<file path="src/rtl/axi_lite_ram_ctrl.sv">
// AXI4-Lite slave front-end for one port of a dual-port RAM.
// Write address and write data are captured independently. Only one
// transaction is in flight at a time. Reads and writes alternate when
// both are offered in the same idle cycle. Addresses beyond the RAM depth
// complete with SLVERR and never touch the RAM.
module axi_lite_ram_ctrl #(
  parameter int AXI_ADDR_WIDTH = 8,
  parameter int RAM_ADDR_WIDTH = 5,
  parameter int DATA_WIDTH     = 8
) (
  input  logic                      clka,
  input  logic                      rsta,
  input  logic [AXI_ADDR_WIDTH-1:0] s_axi_awaddr,
  input  logic                      s_axi_awvalid,
  output logic                      s_axi_awready,
  input  logic [DATA_WIDTH-1:0]     s_axi_wdata,
  input  logic                      s_axi_wstrb,
  input  logic                      s_axi_wvalid,
  output logic                      s_axi_wready,
  output logic [1:0]                s_axi_bresp,
  output logic                      s_axi_bvalid,
  input  logic                      s_axi_bready,
  input  logic [AXI_ADDR_WIDTH-1:0] s_axi_araddr,
  input  logic                      s_axi_arvalid,
  output logic                      s_axi_arready,
  output logic [DATA_WIDTH-1:0]     s_axi_rdata,
  output logic [1:0]                s_axi_rresp,
  output logic                      s_axi_rvalid,
  input  logic                      s_axi_rready,
  output logic                      ram_en,
  output logic                      ram_we,
  output logic [RAM_ADDR_WIDTH-1:0] ram_addr,
  output logic [DATA_WIDTH-1:0]     ram_din,
  input  logic [DATA_WIDTH-1:0]     ram_dout
);

  localparam logic [1:0] RESP_OKAY   = 2'b00;
  localparam logic [1:0] RESP_SLVERR = 2'b10;

  // Direction that won the most recent arbitration.
  localparam logic GRANT_READ  = 1'b0;
  localparam logic GRANT_WRITE = 1'b1;

  typedef enum logic [2:0] {
    IDLE,
    WR_RAM,
    WR_RESP,
    RD_RAM,
    RD_CAP,
    RD_RESP
  } state_t;

  state_t state;
  state_t state_next;

  // Write-capture flags and arbitration history.
  logic aw_got;
  logic w_got;
  logic last_grant;

  // One address register serves both directions. A read can only be
  // accepted when no write address is held, so the two never collide.
  logic [AXI_ADDR_WIDTH-1:0] cap_addr;
  logic [DATA_WIDTH-1:0]     cap_wdata;
  logic                      cap_wstrb;

  logic rd_sel;
  logic aw_hs;
  logic w_hs;
  logic ar_hs;
  logic in_range;

  // True when the byte address maps onto a RAM word.
  function automatic logic addr_in_range(input logic [AXI_ADDR_WIDTH-1:0] a);
    return (a >> RAM_ADDR_WIDTH) == '0;
  endfunction

  assign aw_hs    = s_axi_awvalid && s_axi_awready;
  assign w_hs     = s_axi_wvalid && s_axi_wready;
  assign ar_hs    = s_axi_arvalid && s_axi_arready;
  assign in_range = addr_in_range(cap_addr);

  // Next-state, handshake readies, response flags and RAM strobes.
  // All of these are forced low while reset is asserted.
  always_comb begin
    state_next    = state;
    rd_sel        = 1'b0;
    s_axi_awready = 1'b0;
    s_axi_wready  = 1'b0;
    s_axi_arready = 1'b0;
    s_axi_bvalid  = 1'b0;
    s_axi_bresp   = RESP_OKAY;
    s_axi_rvalid  = 1'b0;
    ram_en        = 1'b0;
    ram_we        = 1'b0;
    ram_addr      = '0;
    ram_din       = '0;
    if (!rsta) begin
      case (state)
        IDLE: begin
          // A read wins only when no write is partially captured. It also
          // needs either the previous grant to have gone to a write, or no
          // write to be on offer this cycle.
          rd_sel = s_axi_arvalid && !aw_got && !w_got &&
                   (last_grant == GRANT_WRITE || !(s_axi_awvalid || s_axi_wvalid));
          s_axi_awready = !aw_got && !rd_sel;
          s_axi_wready  = !w_got && !rd_sel;
          s_axi_arready = rd_sel;
          if (rd_sel) begin
            state_next = RD_RAM;
          end else if ((aw_got || s_axi_awvalid) && (w_got || s_axi_wvalid)) begin
            state_next = WR_RAM;
          end
        end
        WR_RAM: begin
          ram_en     = in_range;
          ram_we     = in_range && cap_wstrb;
          ram_addr   = cap_addr[RAM_ADDR_WIDTH-1:0];
          ram_din    = cap_wdata;
          state_next = WR_RESP;
        end
        WR_RESP: begin
          s_axi_bvalid = 1'b1;
          s_axi_bresp  = in_range ? RESP_OKAY : RESP_SLVERR;
          if (s_axi_bready) begin
            state_next = IDLE;
          end
        end
        RD_RAM: begin
          ram_en     = in_range;
          ram_addr   = cap_addr[RAM_ADDR_WIDTH-1:0];
          state_next = RD_CAP;
        end
        RD_CAP: begin
          state_next = RD_RESP;
        end
        RD_RESP: begin
          s_axi_rvalid = 1'b1;
          if (s_axi_rready) begin
            state_next = IDLE;
          end
        end
        default: begin
          state_next = IDLE;
        end
      endcase
    end
  end

  // State register, capture flags, arbitration history and read response.
  always_ff @(posedge clka) begin
    if (rsta) begin
      state       <= IDLE;
      aw_got      <= 1'b0;
      w_got       <= 1'b0;
      last_grant  <= GRANT_READ;
      s_axi_rdata <= '0;
      s_axi_rresp <= RESP_OKAY;
    end else begin
      state <= state_next;
      if (aw_hs) begin
        aw_got <= 1'b1;
      end
      if (w_hs) begin
        w_got <= 1'b1;
      end
      if (ar_hs) begin
        last_grant <= GRANT_READ;
      end
      if (state == IDLE && state_next == WR_RAM) begin
        last_grant <= GRANT_WRITE;
      end
      if (state == WR_RAM) begin
        aw_got <= 1'b0;
        w_got  <= 1'b0;
      end
      // RAM data is valid in the cycle after the RD_RAM enable.
      if (state == RD_CAP) begin
        s_axi_rdata <= in_range ? ram_dout : '0;
        s_axi_rresp <= in_range ? RESP_OKAY : RESP_SLVERR;
      end
    end
  end

  // Address and write-data capture. These are datapath registers, so they
  // are not reset. The readies are already low during reset.
  always_ff @(posedge clka) begin
    if (aw_hs) begin
      cap_addr <= s_axi_awaddr;
    end else if (ar_hs) begin
      cap_addr <= s_axi_araddr;
    end
    if (w_hs) begin
      cap_wdata <= s_axi_wdata;
      cap_wstrb <= s_axi_wstrb;
    end
  end

endmodule

</file>
<file path="config.mk">
export PLATFORM = asap7
export DESIGN_NAME = axi_lite_ram_ctrl
export DESIGN_NICKNAME = d
export VERILOG_FILES = /design/src/rtl/axi_lite_ram_ctrl.sv
export SDC_FILE = /design/constraint.sdc
export NUM_CORES = 1
export LEC_CHECK = 0
export BUFFER_PORTS_ARGS = -buffer_cell BUFx2_ASAP7_75t_R
export CORE_MARGIN = 1
export CORE_UTILIZATION = 49
export CORNER = BC
export DETAILED_ROUTE_END_ITERATION = 7
export PLACE_DENSITY = 0.92
export SLEW_MARGIN = 20
export SYNTH_ARGS = -nofsm -noshare
export SYNTH_HDL_FRONTEND = slang
export SYNTH_SLANG_ARGS = --single-unit
</file>
<file path="constraint.sdc">
# times in ps, capacitances in fF
create_clock -name clka -period 181 [get_ports clka]
set_input_delay 18.1 -clock clka [delete_from_list [all_inputs] [get_ports clka]]
set_output_delay 18.1 -clock clka [all_outputs]
set_load 1 [all_outputs]
</file>
==> qor.yml, run 1 <==
grt:
  gr-total-overflow: 0
  grt_pass1_vias: 1997
  grt_pass1_wl_um: 922
  grt_max_degree: 14
  grt_util_all_layers_pct: 9.44
die:
  die-area_um2: 77.2
  core-area_um2: 43.7
  num_rows: 24
  die_h_um: 8.79
  die_x_um: 8.79
  initial_core_util_pct: 51.6
  io_pins: 72
synthesis:
  seq_area_frac_synth_pct: 41.3
  ys_ff_latch: 32
  yosys-top-cells-area: "DFFHQNx1 41%, AND3x1 9.3%, INVx1 7.0%"
  yosysWarnings: 1
  synth-main-ff-cell: "DFFHQNx1"
  async_flop_share_pct: 0
  yosysTopAreaCell: "DFFHQNx1"
  syn_area_um2: 22.6
  avgSynthCellArea_um2: 0.123
  synthCells: 183
  synth_top_area_share_pct: 41.3
  synthDistinctLibCells: 28
timing:
  report.final.setup_viol: 20
  slew_headroom_pct: 86.4
  setup_ws_ps: -9.69
  tightest_slew_ps: 43.7
  period_minus_slack_ps: 191
  post-route-period-util_pct: 105
  max_freq_mhz: 5240
  rsz0062_at_grt: "yes"
  setup-tns-final_ps: -79.6
  final_max_slew_viol_count: 0
  fin_skew_ps: 3.13
  final_hold_viol_count: 0
  timing.hold.ws_ps: 3.65
detailed_routing:
  wl_um: 642
  drc: 0
  wire_per_inst_um: 1.83
  via_per_inst: 6.15
  wl_m3_um: 320
  drt-initial-drc-count: 34
  wl_m4_um: 68
  wl_m2_um: 205
  final_antenna_net_count: 0
  drtPass1Iterations: 3
  vias: 2157
worst_hold_path:
  hold-path-cell-count: 3
  hold_class: "input port to flip-flop"
  hp-start: "s_axi_rready"
  holdPathEnd: "state[0]"
power_and_ir_drop:
  vdd_drop_max_uv: 5790
  p_leak_nw: 24.2
  power_density_nw_per_um2: 29700
critical_path:
  worstPathCellList: "INVx1 > OR4x2 > BUFx6f > AND3x1 > BUFx3"
  r2r_setup_slack_ps: -2
  worstPathMaxFanout: 3
  r2r-end: "cap_addr[5]"
  r2r_cells: 6
  worstPathRequired_ps: 163
  start_kind: "flip-flop"
  cp-end-kind: "primary output"
  rr_startpoint: "w_got"
  cp.arrival_ps: 173
  crit_type: "flip-flop to primary output"
  cp_slowest_stage_delay_ps: 45
  slowest_stage: "DFFHQNx1"
clocking:
  clockRootBuffer: "BUFx2"
  cts.sinks: 32
  ctsLongestPathBuffers: 2
  cts_buffers: 5
  cts_tree: "done"
  clkLatencyLatePin_ps: 38
  htreeDepth: 2
  path_clk_slew_ps: 24
placed_design:
  io_buffers: 69
  dp_hpwl_um: 380
  dp_cells: 300
  globalplace.congestion: 0.513
run_status:
  violations: "setup timing"
  status: "complete, but fails checks"
cells_and_area:
  antennaDiodeCount: 0
  finalNonFillerCells: 351
  final_nets: 342
  syn2layout_area_growth_pct: 54.8
  utilization_pct: 79.9
  layout-drive-gt1-share_pct: 59.4
flow_run:
  cap_viol_max_count: 0
## where the power goes
group,leakage (nW),internal (mW),switching (mW)
registers,5.17,0.413,0.0337
clock network,0.538,0.0842,0.0940
logic,18.5,0.222,0.192
total,24.2,0.719,0.319
## layout make-up
cell class / count / area [um^2]
fill: 176 / 8.81
tie: 2 / 0.0875
sequential: 32 / 9.35
clock buffer: 7 / 0.671
multi-input combinational: 105 / 11.6
inverter: 36 / 1.62
tap: 48 / 1.40
clock inverter: 1 / 0.0729
timing repair buffer: 120 / 10.2
## sequential cells by signal, indices dropped and copies added (netlist names)
name and cells:
w_got 1, s_axi_rdata 8, s_axi_rresp 1, cap_wdata 8
cap_addr 8, last_grant 1, cap_wstrb 1, state 3
aw_got 1
## layout by cell type, fill, tap and decap left out, types with 2 or more instances in the layout
cell       n
AND4x2     2
AND3x1    21
INVx2      3
NOR2x1    10
TIELOx1    2
BUFx3     29
INVx1     33
BUFx6f    13
DFFHQNx1  31
OA21x2    10
AND2x2    10
AND2x4     7
OAI21x1    2
AO222x2    8
NAND2x1    4
AND3x4     2
AO21x1    12
AOI21x1    2
BUFx2     83
NAND2x2    2
OR3x1      2
## per-stage QoR
step / setup WS (ps) / total power [mW] / instance area (um^2)
2_1_floorplan: 13.6 / 0.707 / 22.6
3_3_place_gp: 9.68 / 0.767 / 29.0
3_5_place_dp: 6.85 / 0.774 / 29.0
4_1_cts: -10.6 / 0.991 / 33.4
5_1_grt: -14.9 / 1.06 / 34.9
6_report: -9.69 / 1.04 / 34.9
## cell families (layout without fill, tap and decap cells)
logic type	count (synthesis)	in the layout	share of synthesized area (%)
other cells	1	2	0.194
simple gates	65	66	27.1
flops	32	32	41.3
buf+inv	46	164	10.8
compound gates	39	39	20.6
## worst max path at each step
stage	end	cells after the start	from	slack (ps)
floorplan	cap_addr[0]	5	state[1]	14
global placement	cap_addr[7]	4	state[2]	10
detailed placement	cap_wdata[0]	5	last_grant	7
CTS	s_axi_wready	5	last_grant	-11
global route	s_axi_wready	5	w_got	-15
finish	s_axi_wready	5	w_got	-10
## synth_stat cells, types with 2 or more instances
library cell / n
BUFx3: 4
INVx1: 36
AO21x1: 12
AND2x2: 17
NAND2x1: 4
NOR2x1: 10
OA21x2: 10
AOI21x1: 2
BUFx2: 5
OR3x1: 2
AND4x2: 2
AO222x2: 8
AND3x1: 24
OAI21x1: 2
DFFHQNx1: 32
## routing by layer
layer  vias up  global-route usage (%)  part of all wire, %
M7           -                       0                    0
M6           0                       0                    0
M5           0                    4.94                  7.5
M4          56                    3.16                   11
M3         179                    19.4                   50
M2        1077                    18.4                   32
M1         845                       -                    -
## worst max-delay path: cells and delay by family, from the launching register on
kind	cells	cell delay [ps]
buf+inv	3	42
flops	1	45
simple gates	2	48
## what timing repair did
action                                  in CTS  in global routing
hold buffers                                26                  1
resized for setup                           29                 24
setup buffers                                9                  5
pin swaps                                    4                  9
endpoints found under the setup margin      19                 44
gates cloned                                 1                  1
endpoints found under the hold margin       20                  1
Note: power is estimated with default switching activity, not from simulation.
==> run 2, diff against run 1 <==
ABC_AREA = 1   (was unset)
CORE_UTILIZATION = 51   (was 49)
PLACE_DENSITY = 0.93   (was 0.92)
==> run 2 against run 1 <==
  * The run still ends with setup timing unresolved
  * Non-clock buffer count up 7
  * Final area up 10%
  * Synthesized area is 12% higher
  * Routed wire length is 12% higher
  * Sequential cell count stayed put
  * Worst setup slack got worse by 2.7 ps
  * Sequential power rose by 1%
  * Global-route usage about the same
  * Die area rose by 6.1%
  * First-iteration DRC count stayed put
  * Utilization increased by 1.4 points
  * Critical endpoint is now ram_we
  * Highest routed layer unchanged
==> qor.yml, run 2 <==
die:
  die_x_um: 9.05  # was 8.79 um
  num_rows: 25  # was 24
  core-area_um2: 47.4  # was 43.7 um^2
  io_pins: 72  # unchanged
  die_h_um: 9.05  # was 8.79 um
  initial_core_util_pct: 53.5  # was 51.6%
  die-area_um2: 81.9  # was 77.2 um^2
cells_and_area:
  final_nets: 383  # was 342
  multiInputGateArea_um2: 13.5  # was 11.6 um^2
  antennaDiodeCount: 0  # unchanged
  n_fill_cell: 208  # was 176
  mostFrequentLayoutCell: "BUFx2"  # unchanged
  layout-drive-gt1-share_pct: 50.0  # was 59.4%
  final_cell_mix: "84 x BUFx2, 44 x INVx1, 39 x BUFx3"  # was 83 x BUFx2, 33 x INVx1, 31 x DFFHQNx1
  syn2layout_area_growth_pct: 52.0  # was 54.8%
  finalNonFillerCells: 394  # was 351
  top_regs: "cap_addr (8), cap_wdata (8), s_axi_rdata (8)"  # unchanged
  seq_area_um2: 9.37  # was 9.35 um^2
run_status:
  violations: "setup timing"  # unchanged
  status: "complete, but fails checks"  # unchanged
timing:
  setup-tns-final_ps: -175  # was -79.6 ps
  setup_ws_ps: -12.4  # was -9.69 ps
  fin_skew_ps: 4.59  # was 3.13 ps
  final_max_slew_viol_count: 0  # unchanged
  period_minus_slack_ps: 193  # was 191 ps
  post-route-period-util_pct: 107  # was 105%
  max_freq_mhz: 5170  # was 5240 MHz
  slew_headroom_pct: 88.8  # was 86.4%
  report.final.setup_viol: 25  # was 20
  rsz0062_at_grt: "yes"  # unchanged
  final_hold_viol_count: 0  # unchanged
  tightest_slew_ps: 35.8  # was 43.7 ps
power_and_ir_drop:
  seq_power_share_pct: 39.5  # was 43.0%
  internal_power_uw: 739  # was 719 uW
  share_comb_of_total_power_pct: 44.8  # was 39.8%
  p_leak_nw: 26.4  # was 24.2 nW
  power_density_nw_per_um2: 29700  # about the same
  p_clk_share_pct: 15.7  # was 17.2%
  p_switching_uw: 407  # was 319 uW
  vdd_drop_max_uv: 6990  # was 5790 uV
  switching_share_pct: 35.5  # was 30.7%
  finalPower_mw: 1.15  # was 1.04 mW
critical_path:
  start_kind: "flip-flop"  # unchanged
  r2r_setup_slack_ps: -7  # was -2 ps
  r2r_cells: 8  # was 6
  slowest_stage: "DFFHQNx2"  # was DFFHQNx1
  worstPathCellList: "INVx8 > BUFx12f > NOR2x2 > AND3x1 > AND3x1 > BUFx3"  # was INVx1 > OR4x2 > BUFx6f > AND3x1 > BUFx3
  cp_slowest_stage_delay_ps: 54  # was 45 ps
  r2r-end: "cap_addr[5]"  # unchanged
  worstPathRequired_ps: 163  # about the same
  cp.arrival_ps: 175  # was 173 ps
  crit_type: "flip-flop to primary output"  # unchanged
  path_common_cell: "AND3x1"
  rr_startpoint: "state[0]"  # was w_got
  cp-end-kind: "primary output"  # unchanged
  worstPathMaxFanout: 2  # was 3
worst_hold_path:
  hold_class: "input port to flip-flop"  # unchanged
  hp-start: "s_axi_wdata[1]"  # was s_axi_rready
  hold-path-cell-count: 4  # was 3
  holdPathEnd: "cap_wdata[1]"  # was state[0]
synthesis:
  synthXorXnorAreaFrac_pct: 0  # unchanged
  yosys-top-cells-area: "DFFHQNx1 37%, AND3x1 10%, NAND2x1 9.3%"  # was DFFHQNx1 41%, AND3x1 9.3%, INVx1 7.0%
  ys_ff_latch: 32  # unchanged
  yosysTopAreaCell: "DFFHQNx1"  # unchanged
  synthSimpleGateAreaFrac_pct: 33.3  # was 27.1%
  synthCells: 214  # was 183
  avgSynthCellArea_um2: 0.118  # was 0.123 um^2
  synth_top_area_share_pct: 36.8  # was 41.3%
  yosys-top-cells-count: "47 x INVx1, 32 x DFFHQNx1, 30 x AND3x1"  # was 36 x INVx1, 32 x DFFHQNx1, 24 x AND3x1
  seq_area_frac_synth_pct: 36.8  # was 41.3%
  synth_compound_area_share_pct: 16.9  # was 20.6%
  yosysWarnings: 1  # unchanged
  synth_fa_ha_area_share_pct: 0  # unchanged
  synth_comb_area_leader: "simple AND/OR/NAND/NOR gates"  # unchanged
  async_flop_share_pct: 0  # unchanged
  synthDistinctLibCells: 26  # was 28
  synth-main-ff-cell: "DFFHQNx1"  # unchanged
  synth.most_common_cell: "INVx1"  # unchanged
  syn_area_um2: 25.3  # was 22.6 um^2
detailed_routing:
  drtPass1Iterations: 4  # was 3
  drt-initial-drc-count: 34  # unchanged
  wl_um: 719  # was 642 um
  drc: 0  # unchanged
  vias: 2410  # was 2157
  final_antenna_net_count: 0  # unchanged
  wire_per_inst_um: 1.82  # was 1.83 um
  via_per_inst: 6.12  # was 6.15
grt:
  grt_util_all_layers_pct: 9.40  # was 9.44%
  grt_pass1_vias: 2233  # was 1997
  grt_max_degree: 19  # was 14
  gr-total-overflow: 0  # unchanged
  grt_pass1_wl_um: 934  # was 922 um
placed_design:
  globalplace.congestion: 0.493  # was 0.513
  dp_hpwl_um: 426  # was 380 um
  dp_cells: 337  # was 300
  io_buffers: 69  # unchanged
clocking:
  cts_tree: "done"  # unchanged
  clkLatencyLatePin_ps: 39  # was 38 ps
  htreeDepth: 2  # unchanged
  ctsLongestPathBuffers: 2  # unchanged
  path_clk_slew_ps: 25  # was 24 ps
  clockRootBuffer: "BUFx2"  # unchanged
  cts_buffers: 5  # unchanged
  cts.sinks: 32  # unchanged
flow_run:
  cap_viol_max_count: 0  # unchanged
run 2: changes by cell type after synthesis, moves of 6 or more:
cell | previous run | this run
NAND2x1 | 4 | 27
AO222x2 | 8 | 0
AOI21x1 | 2 | 12
INVx1 | 36 | 47
OAI21x1 | 2 | 11
AND3x1 | 24 | 30
AO22x1 | 0 | 8
AND2x2 | 17 | 10
AO21x1 | 12 | 0
OA21x2 | 10 | 2
run 2: worst max path at each step:
stage / cells past startpoint / start / end
after floorplan: 8 / state[1] / cap_addr[0]
after detailed placement: 7 / state[1] / cap_addr[1]
after global placement: 7 / state[1] / cap_addr[4]
after CTS: 6 / state[2] / ram_we
after global routing: 6 / state[0] / s_axi_awready
final: 6 / state[2] / ram_we
run 2: layout make-up:
cell class / count / share of cell area [%]
Inverter: 49 / 6.25
Timing Repair Buffer: 127 / 28.2
Sequential cell: 32 / 24.3
Multi-Input combinational cell: 125 / 35.2
Tap cell: 50 / 3.79
Timing Repair inverter: 1 / 0.114
Tie cell: 2 / 0.227
Clock buffer: 8 / 1.93
run 2: worst max-delay path: cells and delay by family, from the launching register on:
| kind | cells | cell delay [ps] |
|---|---|---|
| buffers and inverters | 3 | 34 |
| and+or+nand+nor | 3 | 48 |
| DFF | 1 | 54 |
run 2: power groups by stage:
stage,combinational (mW),sequential (mW),clock (mW)
after floorplan,0.313,0.462,0
after global placement,0.384,0.460,0
after detailed placement,0.393,0.462,0
after CTS,0.444,0.450,0.180
after global routing,0.533,0.456,0.188
final,0.514,0.452,0.180
run 2: layer usage:
metal	vias to the layer above	wire, um	track usage [%]
M1	925	-	-
M2	1238	203	16.0
M3	189	385	20.8
M4	58	86	4.50
M5	0	44	4.44
M6	0	0	0
M7	-	0	0
run 2: metrics by stage:
stage               util [%]  instance area, um^2  setup slack, ps  hold WS [ps]
floorplan                  -                 25.5            -6.09          19.5
global placement        67.9                 32.2             6.24          31.7
detailed placement      67.9                 32.2             2.05          32.0
CTS                     75.7                 35.9            -9.17         0.109
global route            81.3                 38.5            -18.3         0.908
finish                  81.3                 38.5            -12.4          2.23
run 2: what timing repair did:
action,4_1_cts,5_1_grt
pin swaps,5,12
gates resized for setup,17,34
hold buffers,18,8
setup buffers,10,9
gates cloned,1,3
hold endpoints to repair,17,8
endpoints found under the setup margin,20,46
run 2: cells by family after synthesis:
kind of cell	after synthesis
and+or+nand+nor	87
buffers and inverters	59
AOI/OAI and AO/OA	35
DFF	32
other	1
